### src/rtl/vending_machine_multi.sv
// ============================================================================
// Module   : vending_machine_multi
// Purpose  : Multi-product vending controller. Accepts two coin denominations
//            into a capped credit register, vends one of NUM_ITEMS products at
//            price(i) = PRICE_BASE + i*PRICE_STEP, then returns the remaining
//            credit as one change pulse per COIN_A_VAL. All outputs registered.
// Ports    : clk           - system clock, rising edge
//            rst_n         - asynchronous active-low reset
//            i_coin[1:0]   - 00 none, 01 coin A, 10 coin B, 11 invalid
//            i_sel         - product select for a buy
//            i_buy         - purchase request
//            i_cancel      - refund request
//            o_dispense    - one-cycle vend pulse
//            o_item        - vended product, 0 unless o_dispense
//            o_change      - one pulse per COIN_A_VAL returned
//            o_coin_reject - one-cycle pulse, coin not credited
//            o_buy_err     - one-cycle pulse, buy refused
//            o_credit      - current credit
//            o_busy        - high while vending or refunding
//            o_sold_out    - per-product empty flags
// Options  : `define STOCK_COUNT_EN enables per-product stock counters that
//            start at STOCK_INIT; otherwise stock is unlimited and
//            o_sold_out is tied low.
// Revision : 1.0 - initial release
// ============================================================================
`default_nettype none

module vending_machine_multi #(
  parameter int NUM_ITEMS  = 4,
  parameter int SEL_W      = 2,
  parameter int CREDIT_W   = 6,
  parameter int COIN_A_VAL = 5,
  parameter int COIN_B_VAL = 10,
  parameter int PRICE_BASE = 15,
  parameter int PRICE_STEP = 5,
  parameter int MAX_CREDIT = 40,
  parameter int STOCK_INIT = 3
) (
  input  logic                 clk,
  input  logic                 rst_n,
  input  logic [1:0]           i_coin,
  input  logic [SEL_W-1:0]     i_sel,
  input  logic                 i_buy,
  input  logic                 i_cancel,
  output logic                 o_dispense,
  output logic [SEL_W-1:0]     o_item,
  output logic                 o_change,
  output logic                 o_coin_reject,
  output logic                 o_buy_err,
  output logic [CREDIT_W-1:0]  o_credit,
  output logic                 o_busy,
  output logic [NUM_ITEMS-1:0] o_sold_out
);

  localparam logic [1:0] S_IDLE    = 2'd0;
  localparam logic [1:0] S_COLLECT = 2'd1;
  localparam logic [1:0] S_VEND    = 2'd2;
  localparam logic [1:0] S_REFUND  = 2'd3;

  localparam logic [CREDIT_W-1:0] c_unit = CREDIT_W'(COIN_A_VAL);

  logic [1:0]          r_state;
  logic [CREDIT_W-1:0] r_credit;

  logic [1:0]          w_state_nxt;
  logic [CREDIT_W-1:0] w_credit_nxt;
  logic                w_dispense;
  logic [SEL_W-1:0]    w_item;
  logic                w_change;
  logic                w_coin_rej;
  logic                w_buy_err;

  logic [CREDIT_W-1:0] w_coin_val;
  logic                w_coin_valid;
  logic [CREDIT_W:0]   w_sum;
  logic [31:0]         w_price;
  logic                w_sel_ok;
  logic                w_afford;
  logic                w_in_stock;

  always_comb begin
    w_coin_valid = (i_coin == 2'b01) || (i_coin == 2'b10);
    w_coin_val   = (i_coin == 2'b10) ? CREDIT_W'(COIN_B_VAL) : c_unit;
  end

  // One extra bit so the ceiling check cannot be fooled by wrap-around.
  assign w_sum    = {1'b0, r_credit} + {1'b0, w_coin_val};
  // Price evaluated at 32 bits so an out-of-range product never aliases.
  assign w_price  = 32'(PRICE_BASE) + 32'(i_sel) * 32'(PRICE_STEP);
  assign w_sel_ok = 32'(i_sel) < 32'(NUM_ITEMS);
  assign w_afford = 32'(r_credit) >= w_price;

  always_comb begin
    w_state_nxt  = r_state;
    w_credit_nxt = r_credit;
    w_dispense   = 1'b0;
    w_item       = '0;
    w_change     = 1'b0;
    w_coin_rej   = 1'b0;
    w_buy_err    = 1'b0;
    case (r_state)
      S_IDLE, S_COLLECT: begin
        // Cancel is only meaningful with credit held; in IDLE it falls through.
        if (i_cancel && (r_state == S_COLLECT)) begin
          w_state_nxt = S_REFUND;
          w_coin_rej  = (i_coin != 2'b00);
        end else if (i_buy) begin
          // A coin alongside a buy is never credited, even if the buy fails.
          w_coin_rej = (i_coin != 2'b00);
          if ((r_state == S_COLLECT) && w_sel_ok && w_afford && w_in_stock) begin
            w_state_nxt  = S_VEND;
            w_dispense   = 1'b1;
            w_item       = i_sel;
            w_credit_nxt = r_credit - w_price[CREDIT_W-1:0];
          end else begin
            w_buy_err = 1'b1;
          end
        end else if (w_coin_valid) begin
          if (w_sum <= (CREDIT_W+1)'(MAX_CREDIT)) begin
            w_credit_nxt = w_sum[CREDIT_W-1:0];
            w_state_nxt  = S_COLLECT;
          end else begin
            w_coin_rej = 1'b1;
          end
        end else if (i_coin == 2'b11) begin
          w_coin_rej = 1'b1;
        end
      end
      S_VEND: begin
        w_coin_rej  = (i_coin != 2'b00);
        w_state_nxt = (r_credit != '0) ? S_REFUND : S_IDLE;
      end
      default: begin  // S_REFUND
        w_coin_rej = (i_coin != 2'b00);
        if (r_credit > c_unit) begin
          w_change     = 1'b1;
          w_credit_nxt = r_credit - c_unit;
        end else begin
          // Last unit (or nothing left): finish and never underflow.
          w_change     = (r_credit != '0);
          w_credit_nxt = '0;
          w_state_nxt  = S_IDLE;
        end
      end
    endcase
  end

  always_ff @(posedge clk or negedge rst_n) begin
    if (!rst_n) begin
      r_state       <= S_IDLE;
      r_credit      <= '0;
      o_dispense    <= 1'b0;
      o_item        <= '0;
      o_change      <= 1'b0;
      o_coin_reject <= 1'b0;
      o_buy_err     <= 1'b0;
      o_busy        <= 1'b0;
    end else begin
      r_state       <= w_state_nxt;
      r_credit      <= w_credit_nxt;
      o_dispense    <= w_dispense;
      o_item        <= w_item;
      o_change      <= w_change;
      o_coin_reject <= w_coin_rej;
      o_buy_err     <= w_buy_err;
      o_busy        <= (w_state_nxt == S_VEND) || (w_state_nxt == S_REFUND);
    end
  end

  assign o_credit = r_credit;

`ifdef STOCK_COUNT_EN
  localparam int STOCK_W = (STOCK_INIT < 1) ? 1 : $clog2(STOCK_INIT + 1);

  logic [NUM_ITEMS-1:0] w_has_stock;

  for (genvar gi = 0; gi < NUM_ITEMS; gi++) begin : g_stock
    logic [STOCK_W-1:0] r_cnt;
    logic               r_empty;
    logic               w_dec;
    logic [STOCK_W-1:0] w_cnt_nxt;

    assign w_dec     = w_dispense && (32'(i_sel) == 32'(gi));
    assign w_cnt_nxt = w_dec ? (r_cnt - 1'b1) : r_cnt;

    always_ff @(posedge clk or negedge rst_n) begin
      if (!rst_n) begin
        r_cnt   <= STOCK_W'(STOCK_INIT);
        r_empty <= (STOCK_INIT == 0);
      end else begin
        r_cnt   <= w_cnt_nxt;
        r_empty <= (w_cnt_nxt == '0);
      end
    end

    assign w_has_stock[gi] = (r_cnt != '0);
    assign o_sold_out[gi]  = r_empty;
  end

  always_comb begin
    w_in_stock = 1'b0;
    for (int i = 0; i < NUM_ITEMS; i++) begin
      if (32'(i_sel) == 32'(i)) w_in_stock = w_has_stock[i];
    end
  end
`else
  assign w_in_stock = 1'b1;
  assign o_sold_out = '0;
`endif

endmodule

`default_nettype wire

### config.mk
export PLATFORM = ihp-sg13g2
export DESIGN_NAME = vending_machine_multi
export DESIGN_NICKNAME = d
export VERILOG_FILES = /design/src/rtl/vending_machine_multi.sv
export SDC_FILE = /design/constraint.sdc
export NUM_CORES = 1
export LEC_CHECK = 0
export BUFFER_PORTS_ARGS = -buffer_cell sg13g2_buf_2
export CAP_MARGIN = 20
export CORE_AREA = 30 30 93 96
export CTS_CLUSTER_DIAMETER = 100
export DETAILED_ROUTE_END_ITERATION = 6
export DIE_AREA = 0 0 123 126
export GPL_TIMING_DRIVEN = 0
export PLACE_DENSITY = 0.85
export RECOVER_POWER = 100
export SETUP_SLACK_MARGIN = 0.3
export SYNTH_ARGS = -nofsm -noshare
export SYNTH_HDL_FRONTEND = slang
export SYNTH_SLANG_ARGS = --single-unit
export TNS_END_PERCENT = 10
### constraint.sdc
create_clock -name clk -period 2.07 [get_ports clk]
set_input_delay 0.414 -clock clk [delete_from_list [all_inputs] [get_ports clk]]
set_output_delay 0.414 -clock clk [all_outputs]
set_load 0.01 [all_outputs]
==> tab_implementation.tex, run 1 <==
\begin{tabular}{lr}
\hline
Metric & Value \\
\hline
\multicolumn{2}{l}{\textbf{Synthesis}} \\
Synthesized instance count & 175 \\
Seq cells post-synth & 14 \\
Synthesized cell area & 2200 um\^{}2 \\
Number of warnings printed during yosys synthesis & 1 \\
Top flip-flop cell by instance count after synthesis & dfrbpq\_1 \\
Cell types occupying the most area after synthesis & dfrbpq\_1 (31\%), o21ai\_1 (8.7\%), a221oi\_1 (7.9\%) \\
Cell taking the most area after synthesis & dfrbpq\_1 \\
Average cell area after synthesis & 12.6 um\^{}2 \\
Register area share after synthesis & 0.311 \\
Library cells used by synthesis & 30 \\
Top-area cell type share of the netlist area & 0.311 \\
\multicolumn{2}{l}{\textbf{Timing}} \\
Number of setup violations in the final report & 0 \\
Period minus WS final & 1.73 ns \\
Worst-margin pin slew & 0.301 ns \\
Crit share post-route & 0.834 \\
Pins over their fanout limit & 0 \\
Setup TNS & 0 ns \\
Unrepaired setup endpoints after global routing & yes \\
Tightest slew margin relative to the limit & 0.880 \\
Final hold violation count & 0 \\
Max-slew violation total from the final report & 0 \\
Final setup skew & 0.00965 ns \\
Upper clock frequency limit & 0.579 GHz \\
\multicolumn{2}{l}{\textbf{Floorplanning}} \\
Number of rows created at floorplan & 17 \\
Full die area & 15500 um\^{}2 \\
I/O pin count & 25 \\
Overall die height & 126 um \\
Effective utilization at floorplan & 0.549 \\
Area of the core & 4010 um\^{}2 \\
Tapcells & 0 \\
Width of the chip & 123 um \\
\multicolumn{2}{l}{\textbf{Detailed routing}} \\
Routed length per placed instance & 26.5 um \\
First DRT Iteration DRCs & 239 \\
Sum of routed wire length over all layers & 5720 um \\
Antenna-violating nets left & 0 \\
Detailed-route vias per instance & 6.96 \\
Count of TritonRoute iterations in the first routing pass & 4 \\
Via count & 1504 \\
Number of design rule violations left after detail routing & 0 \\
\multicolumn{2}{l}{\textbf{Power}} \\
Worst voltage drop across the vdd grid & 1.88 mV \\
Power density over the cells & 194 nW/um\^{}2 \\
Static Leakage & 101 nW \\
\multicolumn{2}{l}{\textbf{Layout}} \\
Fraction of the core area covered by cells at the end of the flow & 0.622 \\
Layout Area Growth over Synthesis & 13.2\% \\
Most frequent standard cell in the layout excluding fill and tap cells & buf\_1 \\
Most used cells in the layout excluding fill and tap cells & buf\_1 (41), o21ai\_1 (21), nor2\_1 (19) \\
Number of antenna cells inserted & 0 \\
Layout Nets & 226 \\
Share of cells above drive strength 1 & 0.0556 \\
\multicolumn{2}{l}{\textbf{Critical path}} \\
CP Data Required Time & 2.11 ns \\
Path type of the worst setup path & reg -> reg \\
Highest fanout seen on the critical path & 8 \\
Worst setup EP type & flip-flop \\
Element type at the critical path start & flip-flop \\
Worst endpoint data arrival time & 1.77 ns \\
\multicolumn{2}{l}{\textbf{Global route}} \\
GR Util All Layers & 0.0476 \\
Via count of the first global-routing pass & 1327 \\
Maximum number of pins on one net before global-route repair & 9 \\
Number of antenna violations at the first check in global routing & 0 \\
Wire length of the first global-routing pass & 8570 um \\
GRT Residual Overflow & 0 \\
\multicolumn{2}{l}{\textbf{Clock tree}} \\
CTS Buf Count & 3 \\
Clock latency reported for the late side of the worst-skew pair & 0.18 ns \\
Buffer levels on the longest clock path & 2 \\
Number of hold buffers added after CTS & 0 \\
H-tree levels & 1 \\
CTS Root Buffer Type & buf\_2 \\
Clock sink total & 14 \\
CTS clock-pin slew for the worst setup and hold paths & 0.08 ns \\
TritonCTS clock tree & done \\
\multicolumn{2}{l}{\textbf{Job}} \\
Number of max-capacitance violations reported & 0 \\
\multicolumn{2}{l}{\textbf{Placement}} \\
Placer congestion estimate & 0.511 \\
Count of input and output buffers & 19 \\
HPWL after detailed placement & 4720 um \\
\multicolumn{2}{l}{\textbf{Hold path}} \\
HP Class & reg -> reg \\
\multicolumn{2}{l}{\textbf{Run status}} \\
Outcome & complete, no violations \\
\hline
\end{tabular}
[area by class of cell]
| cell class | count | area, um^2 |
|---|---|---|
| Clock buffer | 3 | 27.2 |
| Tie cell | 4 | 29.0 |
| Inverter | 11 | 59.9 |
| Buffer | 13 | 102 |
| Sequential cell | 14 | 686 |
| Fill cell | 242 | 1520 |
| Multi-Input combinational cell | 136 | 1320 |
| Timing Repair Buffer | 35 | 265 |
[state kept, by name, summed over array words and instances, names as in the netlist]
register / cells
o_buy_err: 1
o_item: 2
o_coin_reject: 1
o_credit: 6
o_dispense: 1
r_state: 1
o_busy: 1
o_change: 1
[per-layer routing]
metal | up-vias | wire length (um) | track usage | share of wire
Metal2 | 637 | 2600 | 0.121 | 0.45
Metal1 | 723 | - | - | -
Metal3 | 144 | 2350 | 0.0700 | 0.41
Metal4 | 0 | 761 | 0.00657 | 0.13
Metal5 | - | 0 | 0 | 0
[logic make-up after synthesis]
logic type	Yosys count	share of synthesized area
mux	1	0.00824
buf+inv	24	0.0807
xor+xnor	1	0.00659
flops	14	0.311
simple gates	76	0.306
compound gates	58	0.284
other cells	1	0.00330
[report_power, final]
part	switching [mW]	internal [mW]	total (mW)
registers	0.000219	0.355	0.356
clock network	0.0520	0.0292	0.0813
logic	0.0295	0.0183	0.0477
total	0.0816	0.403	0.485
[Yosys cell counts, types with 6 or more instances]
library cell	count
nor3_1	6
nand2_1	14
nand3_1	6
buf_1	11
a22oi_1	7
nor2_1	19
a21o_1	6
and2_1	8
a21oi_1	12
inv_1	11
o21ai_1	21
dfrbpq_1	14
a221oi_1	12
[worst paths after layout]
kind	slack, ns	to	cells past startpoint	from
max	0.34	o_credit[2]$_DFFE_PN0P_	11	o_credit[3]$_DFFE_PN0P_
min	0.37	o_change$_DFF_PN0_	2	o_busy$_DFF_PN0_
max reg2reg	0.34	o_credit[2]$_DFFE_PN0P_	11	o_credit[3]$_DFFE_PN0P_
min reg2reg	0.37	o_change$_DFF_PN0_	2	o_busy$_DFF_PN0_
max in group asynchronous	1.16	o_item[0]$_DFF_PN0_	3	rst_n
min in group asynchronous	0.61	o_change$_DFF_PN0_	2	rst_n
[metrics by stage]
| step | area, um^2 | std cells | worst slack (ns) | total power [mW] | hold WS, ns |
|---|---|---|---|---|---|
| finish | 2490 | 216 | 0.344 | 0.485 | 0.371 |
| global route | 2490 | 216 | 0.155 | 0.495 | 0.391 |
| CTS | 2540 | 216 | 0.364 | 0.484 | 0.377 |
| detailed placement | 2490 | 210 | 0.129 | 0.411 | 0.361 |
| global placement | 2400 | 197 | 0.371 | 0.407 | 0.356 |
| floorplan | 2220 | 178 | 0.597 | 0.392 | 0.331 |
[worst max-delay path: stages (launching register included)]
cell      delay (ns)
dfrbpq_1        0.20
buf_1           0.09
buf_1           0.18
nand4_1         0.14
buf_1           0.12
o21ai_1         0.10
nand3_1         0.13
a21o_1          0.15
buf_4           0.07
buf_1           0.14
and2_1          0.12
a221oi_1        0.15
[repair_timing]
| action | in CTS | in global routing |
|---|---|---|
| setup endpoints to repair | 6 | 5 |
| setup buffers | 3 | 0 |
| endpoints found under the hold margin | 0 | 0 |
| pin swaps | 1 | 0 |
| resized for setup | 0 | 1 |
| cloned | 0 | 0 |
No activity file was read; power rests on OpenSTA's default activity.
==> run 2, diff against run 1 <==
--- a/config.mk
+++ b/config.mk
@@ -5,6 +5,7 @@
 export SDC_FILE = /design/constraint.sdc
 export NUM_CORES = 1
 export LEC_CHECK = 0
+export ABC_AREA = 1
 export BUFFER_PORTS_ARGS = -buffer_cell sg13g2_buf_2
 export CAP_MARGIN = 20
 export CORE_AREA = 30 30 93 96
@@ -12,7 +13,7 @@
 export DETAILED_ROUTE_END_ITERATION = 6
 export DIE_AREA = 0 0 123 126
 export GPL_TIMING_DRIVEN = 0
-export PLACE_DENSITY = 0.85
+export PLACE_DENSITY = 0.83
 export RECOVER_POWER = 100
 export SETUP_SLACK_MARGIN = 0.3
 export SYNTH_ARGS = -nofsm -noshare
==> constraint.sdc (replaced) <==
create_clock -name clk -period 1.8 [get_ports clk]
set_input_delay 0.36 -clock clk [delete_from_list [all_inputs] [get_ports clk]]
set_output_delay 0.36 -clock clk [all_outputs]
set_load 0.01 [all_outputs]
==> run 2 against run 1 <==
Final area up 8.2%. Via count down 13%. Area after synthesis down 2.6%. Die area unchanged. Setup slack worse by 0.15 ns. Non-clock buffer count up 1. Largest cell class unchanged. Clock skew down 0.0078 ns. Global-route usage down 0.86 points. Power rose to 3.8 times the previous value. Critical path type unchanged. Count of clock-buffer cells in the layout unchanged. Clock power up 10%. Fmax up 7.6%.
==> tab_implementation.tex, run 2 <==
\begin{tabular}{lr}
\hline
Metric & Value \\
\hline
\multicolumn{2}{l}{\textbf{Power}} \\
Worst voltage drop across the vdd grid & 6.20 mV (+230\%) \\
Static Leakage & 96.9 nW (-3.6\%) \\
Total chip power & 1.82 mW (+280\%) \\
Power density over the cells & 675 nW/um\^{}2 (+250\%) \\
\multicolumn{2}{l}{\textbf{Placement}} \\
HPWL after detailed placement & 3600 um (-24\%) \\
Placed Area & 2370 um\^{}2 (-4.8\%) \\
Placer congestion estimate & 0.505 (-1.0\%) \\
Post-place setup slack & 0.103 ns (-0.0257 ns) \\
Count of input and output buffers & 20 (+1) \\
\multicolumn{2}{l}{\textbf{Layout}} \\
Number of antenna cells inserted & 0 (unchanged) \\
Design Area, Final & 2700 um\^{}2 (+8.2\%) \\
Layout Nets & 242 (+7.1\%) \\
Flip-flop count of the largest register after layout & 6 (unchanged) \\
Layout Area Growth over Synthesis & 25.6\% \\
Share of cells above drive strength 1 & 0.194 (+0.138) \\
Most used cells in the layout excluding fill and tap cells & nand2\_1 (41), buf\_1 (37), inv\_1 (21) \\
Most frequent standard cell in the layout excluding fill and tap cells & nand2\_1 \\
\multicolumn{2}{l}{\textbf{Global route}} \\
GR Util All Layers & 0.0390 (-0.00857) \\
Maximum number of pins on one net before global-route repair & 9 (unchanged) \\
GRT Residual Overflow & 0 (unchanged) \\
Wire length of the first global-routing pass & 6910 um (-19\%) \\
Via count of the first global-routing pass & 1131 (-15\%) \\
Number of antenna violations at the first check in global routing & 0 (unchanged) \\
\multicolumn{2}{l}{\textbf{Critical path}} \\
CP Data Required Time & 1.86 ns (-0.25 ns) \\
Worst endpoint data arrival time & 1.66 ns (-0.11 ns) \\
Element type at the critical path start & flip-flop \\
Highest fanout seen on the critical path & 8 (unchanged) \\
Worst setup EP type & flip-flop \\
Path type of the worst setup path & reg -> reg \\
\multicolumn{2}{l}{\textbf{Timing}} \\
Worst-margin pin slew & 0.415 ns (+0.114 ns) \\
Smallest setup slack after layout & 0.196 ns (-0.148 ns) \\
Crit share post-route & 0.891 (+0.0572) \\
Number of setup violations in the final report & 0 (unchanged) \\
Hold WS & 0.368 ns (-0.00322 ns) \\
Final setup skew & 0.00183 ns (-0.00782 ns) \\
Upper clock frequency limit & 0.623 GHz (+7.6\%) \\
Final hold violation count & 0 (unchanged) \\
Pins over their fanout limit & 0 (unchanged) \\
Max-slew violation total from the final report & 0 (unchanged) \\
Tightest slew margin relative to the limit & 0.834 (-0.0454) \\
Period minus WS final & 1.60 ns (-0.122 ns) \\
Setup TNS & 0 ns (unchanged) \\
Unrepaired setup endpoints after global routing & yes \\
\multicolumn{2}{l}{\textbf{Floorplanning}} \\
Number of rows created at floorplan & 17 (unchanged) \\
I/O pin count & 25 (unchanged) \\
Area of the core & 4010 um\^{}2 (unchanged) \\
Effective utilization at floorplan & 0.535 (-0.0140) \\
Width of the chip & 123 um (unchanged) \\
Tapcells & 0 (unchanged) \\
Full die area & 15500 um\^{}2 (unchanged) \\
Overall die height & 126 um (unchanged) \\
\multicolumn{2}{l}{\textbf{Synthesis}} \\
Most frequent cell after synthesis & nand2\_1 \\
Top-area cell type share of the netlist area & 0.320 (+0.00814) \\
Seq cells post-synth & 14 (unchanged) \\
Top flip-flop cell by instance count after synthesis & dfrbpq\_1 \\
Synthesized instance count & 182 (+4.0\%) \\
Cell taking the most area after synthesis & dfrbpq\_1 \\
Synthesized cell area & 2150 um\^{}2 (-2.6\%) \\
Number of warnings printed during yosys synthesis & 1 (unchanged) \\
Cell types occupying the most area after synthesis & dfrbpq\_1 (32\%), nand2\_1 (17\%), nand3\_1 (6.8\%) \\
Average cell area after synthesis & 11.8 um\^{}2 (-6.3\%) \\
Register area share after synthesis & 0.320 (+0.00814) \\
Commonest cells post-synth & nand2\_1 (49), inv\_1 (21), nand3\_1 (16) \\
Library cells used by synthesis & 27 (-10\%) \\
\multicolumn{2}{l}{\textbf{Clock tree}} \\
CTS Root Buffer Type & buf\_2 \\
CTS Buf Count & 3 (unchanged) \\
TritonCTS clock tree & done \\
Clock latency reported for the late side of the worst-skew pair & 0.17 ns (about the same) \\
CTS clock-pin slew for the worst setup and hold paths & 0.07 ns (about the same) \\
Clock sink total & 14 (unchanged) \\
H-tree levels & 1 (unchanged) \\
Number of hold buffers added after CTS & 0 (unchanged) \\
Buffer levels on the longest clock path & 2 (unchanged) \\
\multicolumn{2}{l}{\textbf{Detailed routing}} \\
Number of design rule violations left after detail routing & 0 (unchanged) \\
Count of TritonRoute iterations in the first routing pass & 4 (unchanged) \\
First DRT Iteration DRCs & 162 (-32\%) \\
Sum of routed wire length over all layers & 4960 um (-13\%) \\
Routed length per placed instance & 21.4 um (-19\%) \\
Detailed-route vias per instance & 5.61 (-19\%) \\
Antenna-violating nets left & 0 (unchanged) \\
Via count & 1302 (-13\%) \\
\multicolumn{2}{l}{\textbf{Hold path}} \\
HP Class & reg -> reg \\
\multicolumn{2}{l}{\textbf{Run status}} \\
Outcome & complete, no violations \\
\multicolumn{2}{l}{\textbf{Job}} \\
Number of max-capacitance violations reported & 0 (unchanged) \\
\hline
\end{tabular}
run 2: changes by cell type in the layout (fill, tap and decap cells not counted), moves of 7 or more:
cell,before,now
o21ai_1,21,10
nand2_2,0,20
nand2_1,14,41
nor2_1,19,11
inv_1,11,21
a221oi_1,12,1
xnor2_1,1,8
nand3_1,6,16
run 2: layout make-up:
type                       instances  area, um^2
sequential                        14         686
buffer                             5        52.6
inverter                          23         140
tie                                4        29.0
clock buffer                       3        27.2
timing repair buffer              44         455
multi-input combinational        139        1310
fill                             215        1310
run 2: where the power goes:
group / internal [mW] / switching (mW) / total (mW)
Combinational: 0.443 / 0.608 / 1.05
Sequential: 0.591 / 0.0894 / 0.681
Clock: 0.0335 / 0.0561 / 0.0897
Total: 1.07 / 0.754 / 1.82
run 2: path summary, 6_finish.rpt:
check / start / endpoint / slack [ns] / depth (start not counted)
worst max-delay path: o_credit[0]$_DFFE_PN0P_ / o_credit[5]$_DFFE_PN0P_ / 0.20 / 13
worst min-delay path: r_state[0]$_DFF_PN0_ / r_state[0]$_DFF_PN0_ / 0.37 / 2
worst max register to register: o_credit[0]$_DFFE_PN0P_ / o_credit[5]$_DFFE_PN0P_ / 0.20 / 13
worst min register to register: r_state[0]$_DFF_PN0_ / r_state[0]$_DFF_PN0_ / 0.37 / 2
max in group asynchronous: rst_n / o_busy$_DFF_PN0_ / 1.14 / 2
min in group asynchronous: rst_n / o_credit[3]$_DFFE_PN0P_ / 0.58 / 2
run 2: worst max-delay path: stages (launching register included):
cell	delay, ns
dfrbpq_1	0.29
inv_1	0.11
nand2_1	0.12
a21oi_2	0.10
o21ai_1	0.12
nand2_1	0.11
nand2_2	0.06
nand2_2	0.06
nand3_1	0.08
nand2_2	0.09
nand2_2	0.05
nand2b_2	0.17
nand2_2	0.06
nand2_1	0.07
run 2: layer usage:
metal / vias to the layer above / track usage / wire length, um
Metal2: 563 / 0.103 / 2610
Metal3: 54 / 0.0590 / 2020
Metal1: 685 / - / -
Metal5: - / 0 / 0
Metal4: 0 / 0 / 335
run 2: cell families (layout without fill, tap and decap cells):
logic type,count (synthesis),in the layout,share of synthesized area
and+or+nand+nor,107,107,0.423
buffers and inverters,28,75,0.0862
AOI/OAI and AO/OA,23,23,0.107
DFF,14,14,0.320
xor gates and xnor gates,9,9,0.0609
other,1,4,0.00338
run 2: timing repair:
action	in CTS	in global routing
setup endpoints to repair	2	11
pin swaps	1	14
gates resized for setup	1	23
setup buffers	3	18
run 2: through the flow:
step,util,instances
after floorplan,-,185
after detailed placement,0.591,208
after global routing,0.672,232
after CTS,0.604,214
after global placement,0.586,205
final,0.672,232
==> run 3, diff against run 2 <==
--- a/config.mk
+++ b/config.mk
@@ -6,14 +6,18 @@
 export NUM_CORES = 1
 export LEC_CHECK = 0
 export ABC_AREA = 1
+export ABC_CLOCK_PERIOD_IN_PS = 1800
 export BUFFER_PORTS_ARGS = -buffer_cell sg13g2_buf_2
 export CAP_MARGIN = 20
-export CORE_AREA = 30 30 93 96
+export CELL_PAD_IN_SITES_DETAIL_PLACEMENT = 1
+export CELL_PAD_IN_SITES_GLOBAL_PLACEMENT = 2
+export CORE_ASPECT_RATIO = 0.6
+export CORE_MARGIN = 17
+export CORE_UTILIZATION = 33
 export CTS_CLUSTER_DIAMETER = 100
 export DETAILED_ROUTE_END_ITERATION = 6
-export DIE_AREA = 0 0 123 126
 export GPL_TIMING_DRIVEN = 0
-export PLACE_DENSITY = 0.83
+export PLACE_DENSITY = 0.85
 export RECOVER_POWER = 100
 export SETUP_SLACK_MARGIN = 0.3
 export SYNTH_ARGS = -nofsm -noshare
==> run 3 against run 2 <==
Flip-flop and latch count is the same. Clock power grew 45%. Fmax grew 2.1%. Core utilization shrank 25 points. Power grew 4.5%. Sequential share of layout area grew 0.19 points. Die area shrank 14%. Critical path type unchanged. Critical endpoint is now o_dispense$_DFF_PN0_. Largest cell class unchanged.
==> tab_implementation.tex, run 3 (synthesis gave the netlist of run 2 again) <==
\begin{tabular}{lr}
\hline
Metric & Value \\
\hline
\multicolumn{2}{l}{\textbf{Critical path}} \\
Start of the worst register-to-register path & o\_credit[1]\$\_DFFE\_PN0P\_ \\
Worst-case reg-to-reg path depth & 12 (-1) \\
Largest delay contributor family on the critical path & simple AND/OR/NAND/NOR gates \\
Element type at the critical path start & flip-flop \\
Cell-by-cell listing of the critical path & inv\_1 -> nand2\_2 -> a21oi\_2 -> o21ai\_1 -> nand2\_1 -> nand2\_2 -> nand2\_2 -> nand3\_1 -> buf\_1 -> nand3\_1 -> nand2\_1 -> nor2b\_1 \\
Highest fanout seen on the critical path & 7 (-1) \\
Master of the slowest instance on the critical path & dfrbpq\_1 \\
Buffers \& Inverters on Critical Path & 2 (+1) \\
Endpoint of the worst register-to-register path & o\_dispense\$\_DFF\_PN0\_ \\
Worst R2R Setup Slack & 0.23 ns (+0.03 ns) \\
Worst endpoint data arrival time & 1.63 ns (-0.03 ns) \\
CP Data Required Time & 1.86 ns (about the same) \\
Max incr delay on CP & 0.28 ns (about the same) \\
Path type of the worst setup path & reg -> reg \\
Cell occurring most often along the worst timing path & nand2\_2 \\
Worst setup EP type & flip-flop \\
\multicolumn{2}{l}{\textbf{Placement}} \\
Post-place setup slack & 0.0361 ns (-0.0672 ns) \\
Number of placed instances, taps included & 208 (unchanged) \\
Placer congestion estimate & 0.485 (-4.1\%) \\
HPWL after detailed placement & 4360 um (+21\%) \\
Count of input and output buffers & 20 (unchanged) \\
\multicolumn{2}{l}{\textbf{Job}} \\
Number of max-capacitance violations reported & 0 (unchanged) \\
\multicolumn{2}{l}{\textbf{Power}} \\
Power density over the cells & 711 nW/um\^{}2 (+5.2\%) \\
Comb pwr share & 0.573 (-0.004) \\
Switching Share & 0.421 (+0.00716) \\
Pint & 1.10 mW (+3.2\%) \\
Sequential fraction of design power & 0.358 (-0.016) \\
Static Leakage & 210 nW (+120\%) \\
P\_sw & 0.801 mW (+6.3\%) \\
Worst voltage drop across the vdd grid & 5.92 mV (-4.6\%) \\
Clock share of power & 0.068 (+0.019) \\
\multicolumn{2}{l}{\textbf{Global route}} \\
Number of antenna violations at the first check in global routing & 0 (unchanged) \\
GR Util All Layers & 0.0575 (+0.0185) \\
Wire length of the first global-routing pass & 8700 um (+26\%) \\
GRT Residual Overflow & 0 (unchanged) \\
Via count of the first global-routing pass & 1382 (+22\%) \\
Maximum number of pins on one net before global-route repair & 9 (unchanged) \\
\multicolumn{2}{l}{\textbf{Clock tree}} \\
CTS Buf Count & 3 (unchanged) \\
TritonCTS clock tree & done \\
H-tree levels & 1 (unchanged) \\
Clock latency reported for the late side of the worst-skew pair & 0.18 ns (about the same) \\
CTS clock-pin slew for the worst setup and hold paths & 0.05 ns (-0.02 ns) \\
Buffer levels on the longest clock path & 2 (unchanged) \\
CTS Root Buffer Type & buf\_4 \\
Clock sink total & 14 (unchanged) \\
\multicolumn{2}{l}{\textbf{Hold path}} \\
HP Class & reg -> reg \\
Hold Path Sink & o\_credit[5]\$\_DFFE\_PN0P\_ \\
Min-Delay Path Depth & 2 (unchanged) \\
Startpoint of the lowest-slack hold path & o\_credit[5]\$\_DFFE\_PN0P\_ \\
\multicolumn{2}{l}{\textbf{Timing}} \\
Crit share post-route & 0.873 (-0.0180) \\
Period minus WS final & 1.57 ns (-0.0325 ns) \\
Tightest slew margin relative to the limit & 0.811 (-0.0230) \\
Final hold violation count & 0 (unchanged) \\
Smallest setup slack after layout & 0.228 ns (+0.0325 ns) \\
Unrepaired setup endpoints after global routing & yes \\
Setup TNS & 0 ns (unchanged) \\
Upper clock frequency limit & 0.636 GHz (+2.1\%) \\
Pins over their fanout limit & 0 (unchanged) \\
Max-slew violation total from the final report & 0 (unchanged) \\
Worst-margin pin slew & 0.473 ns (+0.0576 ns) \\
Number of setup violations in the final report & 0 (unchanged) \\
Final setup skew & 0.00537 ns (+0.00354 ns) \\
\multicolumn{2}{l}{\textbf{Layout}} \\
Share of cells above drive strength 1 & 0.202 (+0.00775) \\
Fraction of the core area covered by cells at the end of the flow & 0.427 (-0.246) \\
Finished Layout Cells & 233 (+0.43\%) \\
Layout Area Growth over Synthesis & 24.7\% \\
Most frequent standard cell in the layout excluding fill and tap cells & nand2\_1 \\
Flip-flop count of the largest register after layout & 6 (unchanged) \\
Layout Nets & 243 (+0.41\%) \\
Number of antenna cells inserted & 0 (unchanged) \\
Most used cells in the layout excluding fill and tap cells & nand2\_1 (40), buf\_1 (37), nand2\_2 (21) \\
\multicolumn{2}{l}{\textbf{Detailed routing}} \\
First DRT Iteration DRCs & 72 (-56\%) \\
Metal2 Routed Length & 2830 um (+8.5\%) \\
Number of design rule violations left after detail routing & 0 (unchanged) \\
Via count & 1272 (-2.3\%) \\
Metal4 layer wire length in the routed design & 52 um (-84\%) \\
Detailed-route vias per instance & 5.46 (-2.7\%) \\
Antenna-violating nets left & 0 (unchanged) \\
Count of TritonRoute iterations in the first routing pass & 4 (unchanged) \\
Amount of wire on Metal3 after detailed routing & 2670 um (+32\%) \\
Routed length per placed instance & 23.8 um (+11\%) \\
Sum of routed wire length over all layers & 5550 um (+12\%) \\
\multicolumn{2}{l}{\textbf{Floorplanning}} \\
Width of the chip & 138 um (+12\%) \\
I/O pin count & 25 (unchanged) \\
Tapcells & 0 (unchanged) \\
Number of rows created at floorplan & 16 (-1) \\
Overall die height & 96.5 um (-23\%) \\
Area of the core & 6270 um\^{}2 (+56\%) \\
Full die area & 13300 um\^{}2 (-14\%) \\
Effective utilization at floorplan & 0.342 (-0.193) \\
\multicolumn{2}{l}{\textbf{Run status}} \\
Outcome & complete, no violations \\
\hline
\end{tabular}
==> run 3: layout make-up <==
type / instances / area, um^2
timing repair buffer: 45 / 419
inverter: 23 / 142
multi-input combinational: 139 / 1300
tie: 4 / 29.0
sequential: 14 / 686
fill: 502 / 3590
buffer: 5 / 52.6
clock buffer: 3 / 43.5
==> run 3: layer usage <==
metal / part of all wire / up-vias / track usage
Metal1: - / 687 / -
Metal2: 0.51 / 567 / 0.135
Metal3: 0.48 / 18 / 0.0998
Metal4: 0.0094 / 0 / 0
Metal5: 0 / - / 0
==> run 3: per-stage QoR <==
step / cell area, um^2 / total power [mW] / hold WS (ns)
floorplan: 2170 / 1.33 / 0.304
global placement: 2350 / 1.59 / 0.325
detailed placement: 2370 / 1.63 / 0.349
CTS: 2520 / 1.82 / 0.352
global route: 2680 / 2.08 / 0.358
finish: 2680 / 1.90 / 0.359
==> run 3: timing repair <==
action | CTS | global route
setup endpoints to repair | 8 | 12
gates cloned | 0 | 0
hold buffers | 0 | 0
setup buffers | 10 | 12
resized for setup | 10 | 13
pin swaps | 7 | 13
==> run 3: worst max path at each step <==
stage,slack [ns],from,to,cells after the start
floorplan,0.38,i_coin[0],o_credit[2]$_DFFE_PN0P_,15
global placement,0.08,i_sel[0],o_credit[4]$_DFFE_PN0P_,14
detailed placement,0.04,i_sel[0],o_credit[1]$_DFFE_PN0P_,14
CTS,0.30,i_coin[0],o_credit[0]$_DFFE_PN0P_,16
global route,0.11,o_credit[2]$_DFFE_PN0P_,o_credit[4]$_DFFE_PN0P_,13
finish,0.23,o_credit[1]$_DFFE_PN0P_,o_dispense$_DFF_PN0_,12
==> run 3: worst min-delay path, cell delays in order, from the launching register on <==
cell and delay [ns]:
dfrbpq_1 0.23, nand2_2 0.05, nand2_1 0.05
==> run 3: power by group through the flow <==
stage / Clock (mW) / Combinational (mW) / Sequential, mW
global route: 0.150 / 1.23 / 0.700
detailed placement: 0 / 0.945 / 0.687
finish: 0.130 / 1.09 / 0.682
global placement: 0 / 0.909 / 0.683
CTS: 0.135 / 1.00 / 0.688
floorplan: 0 / 0.639 / 0.686
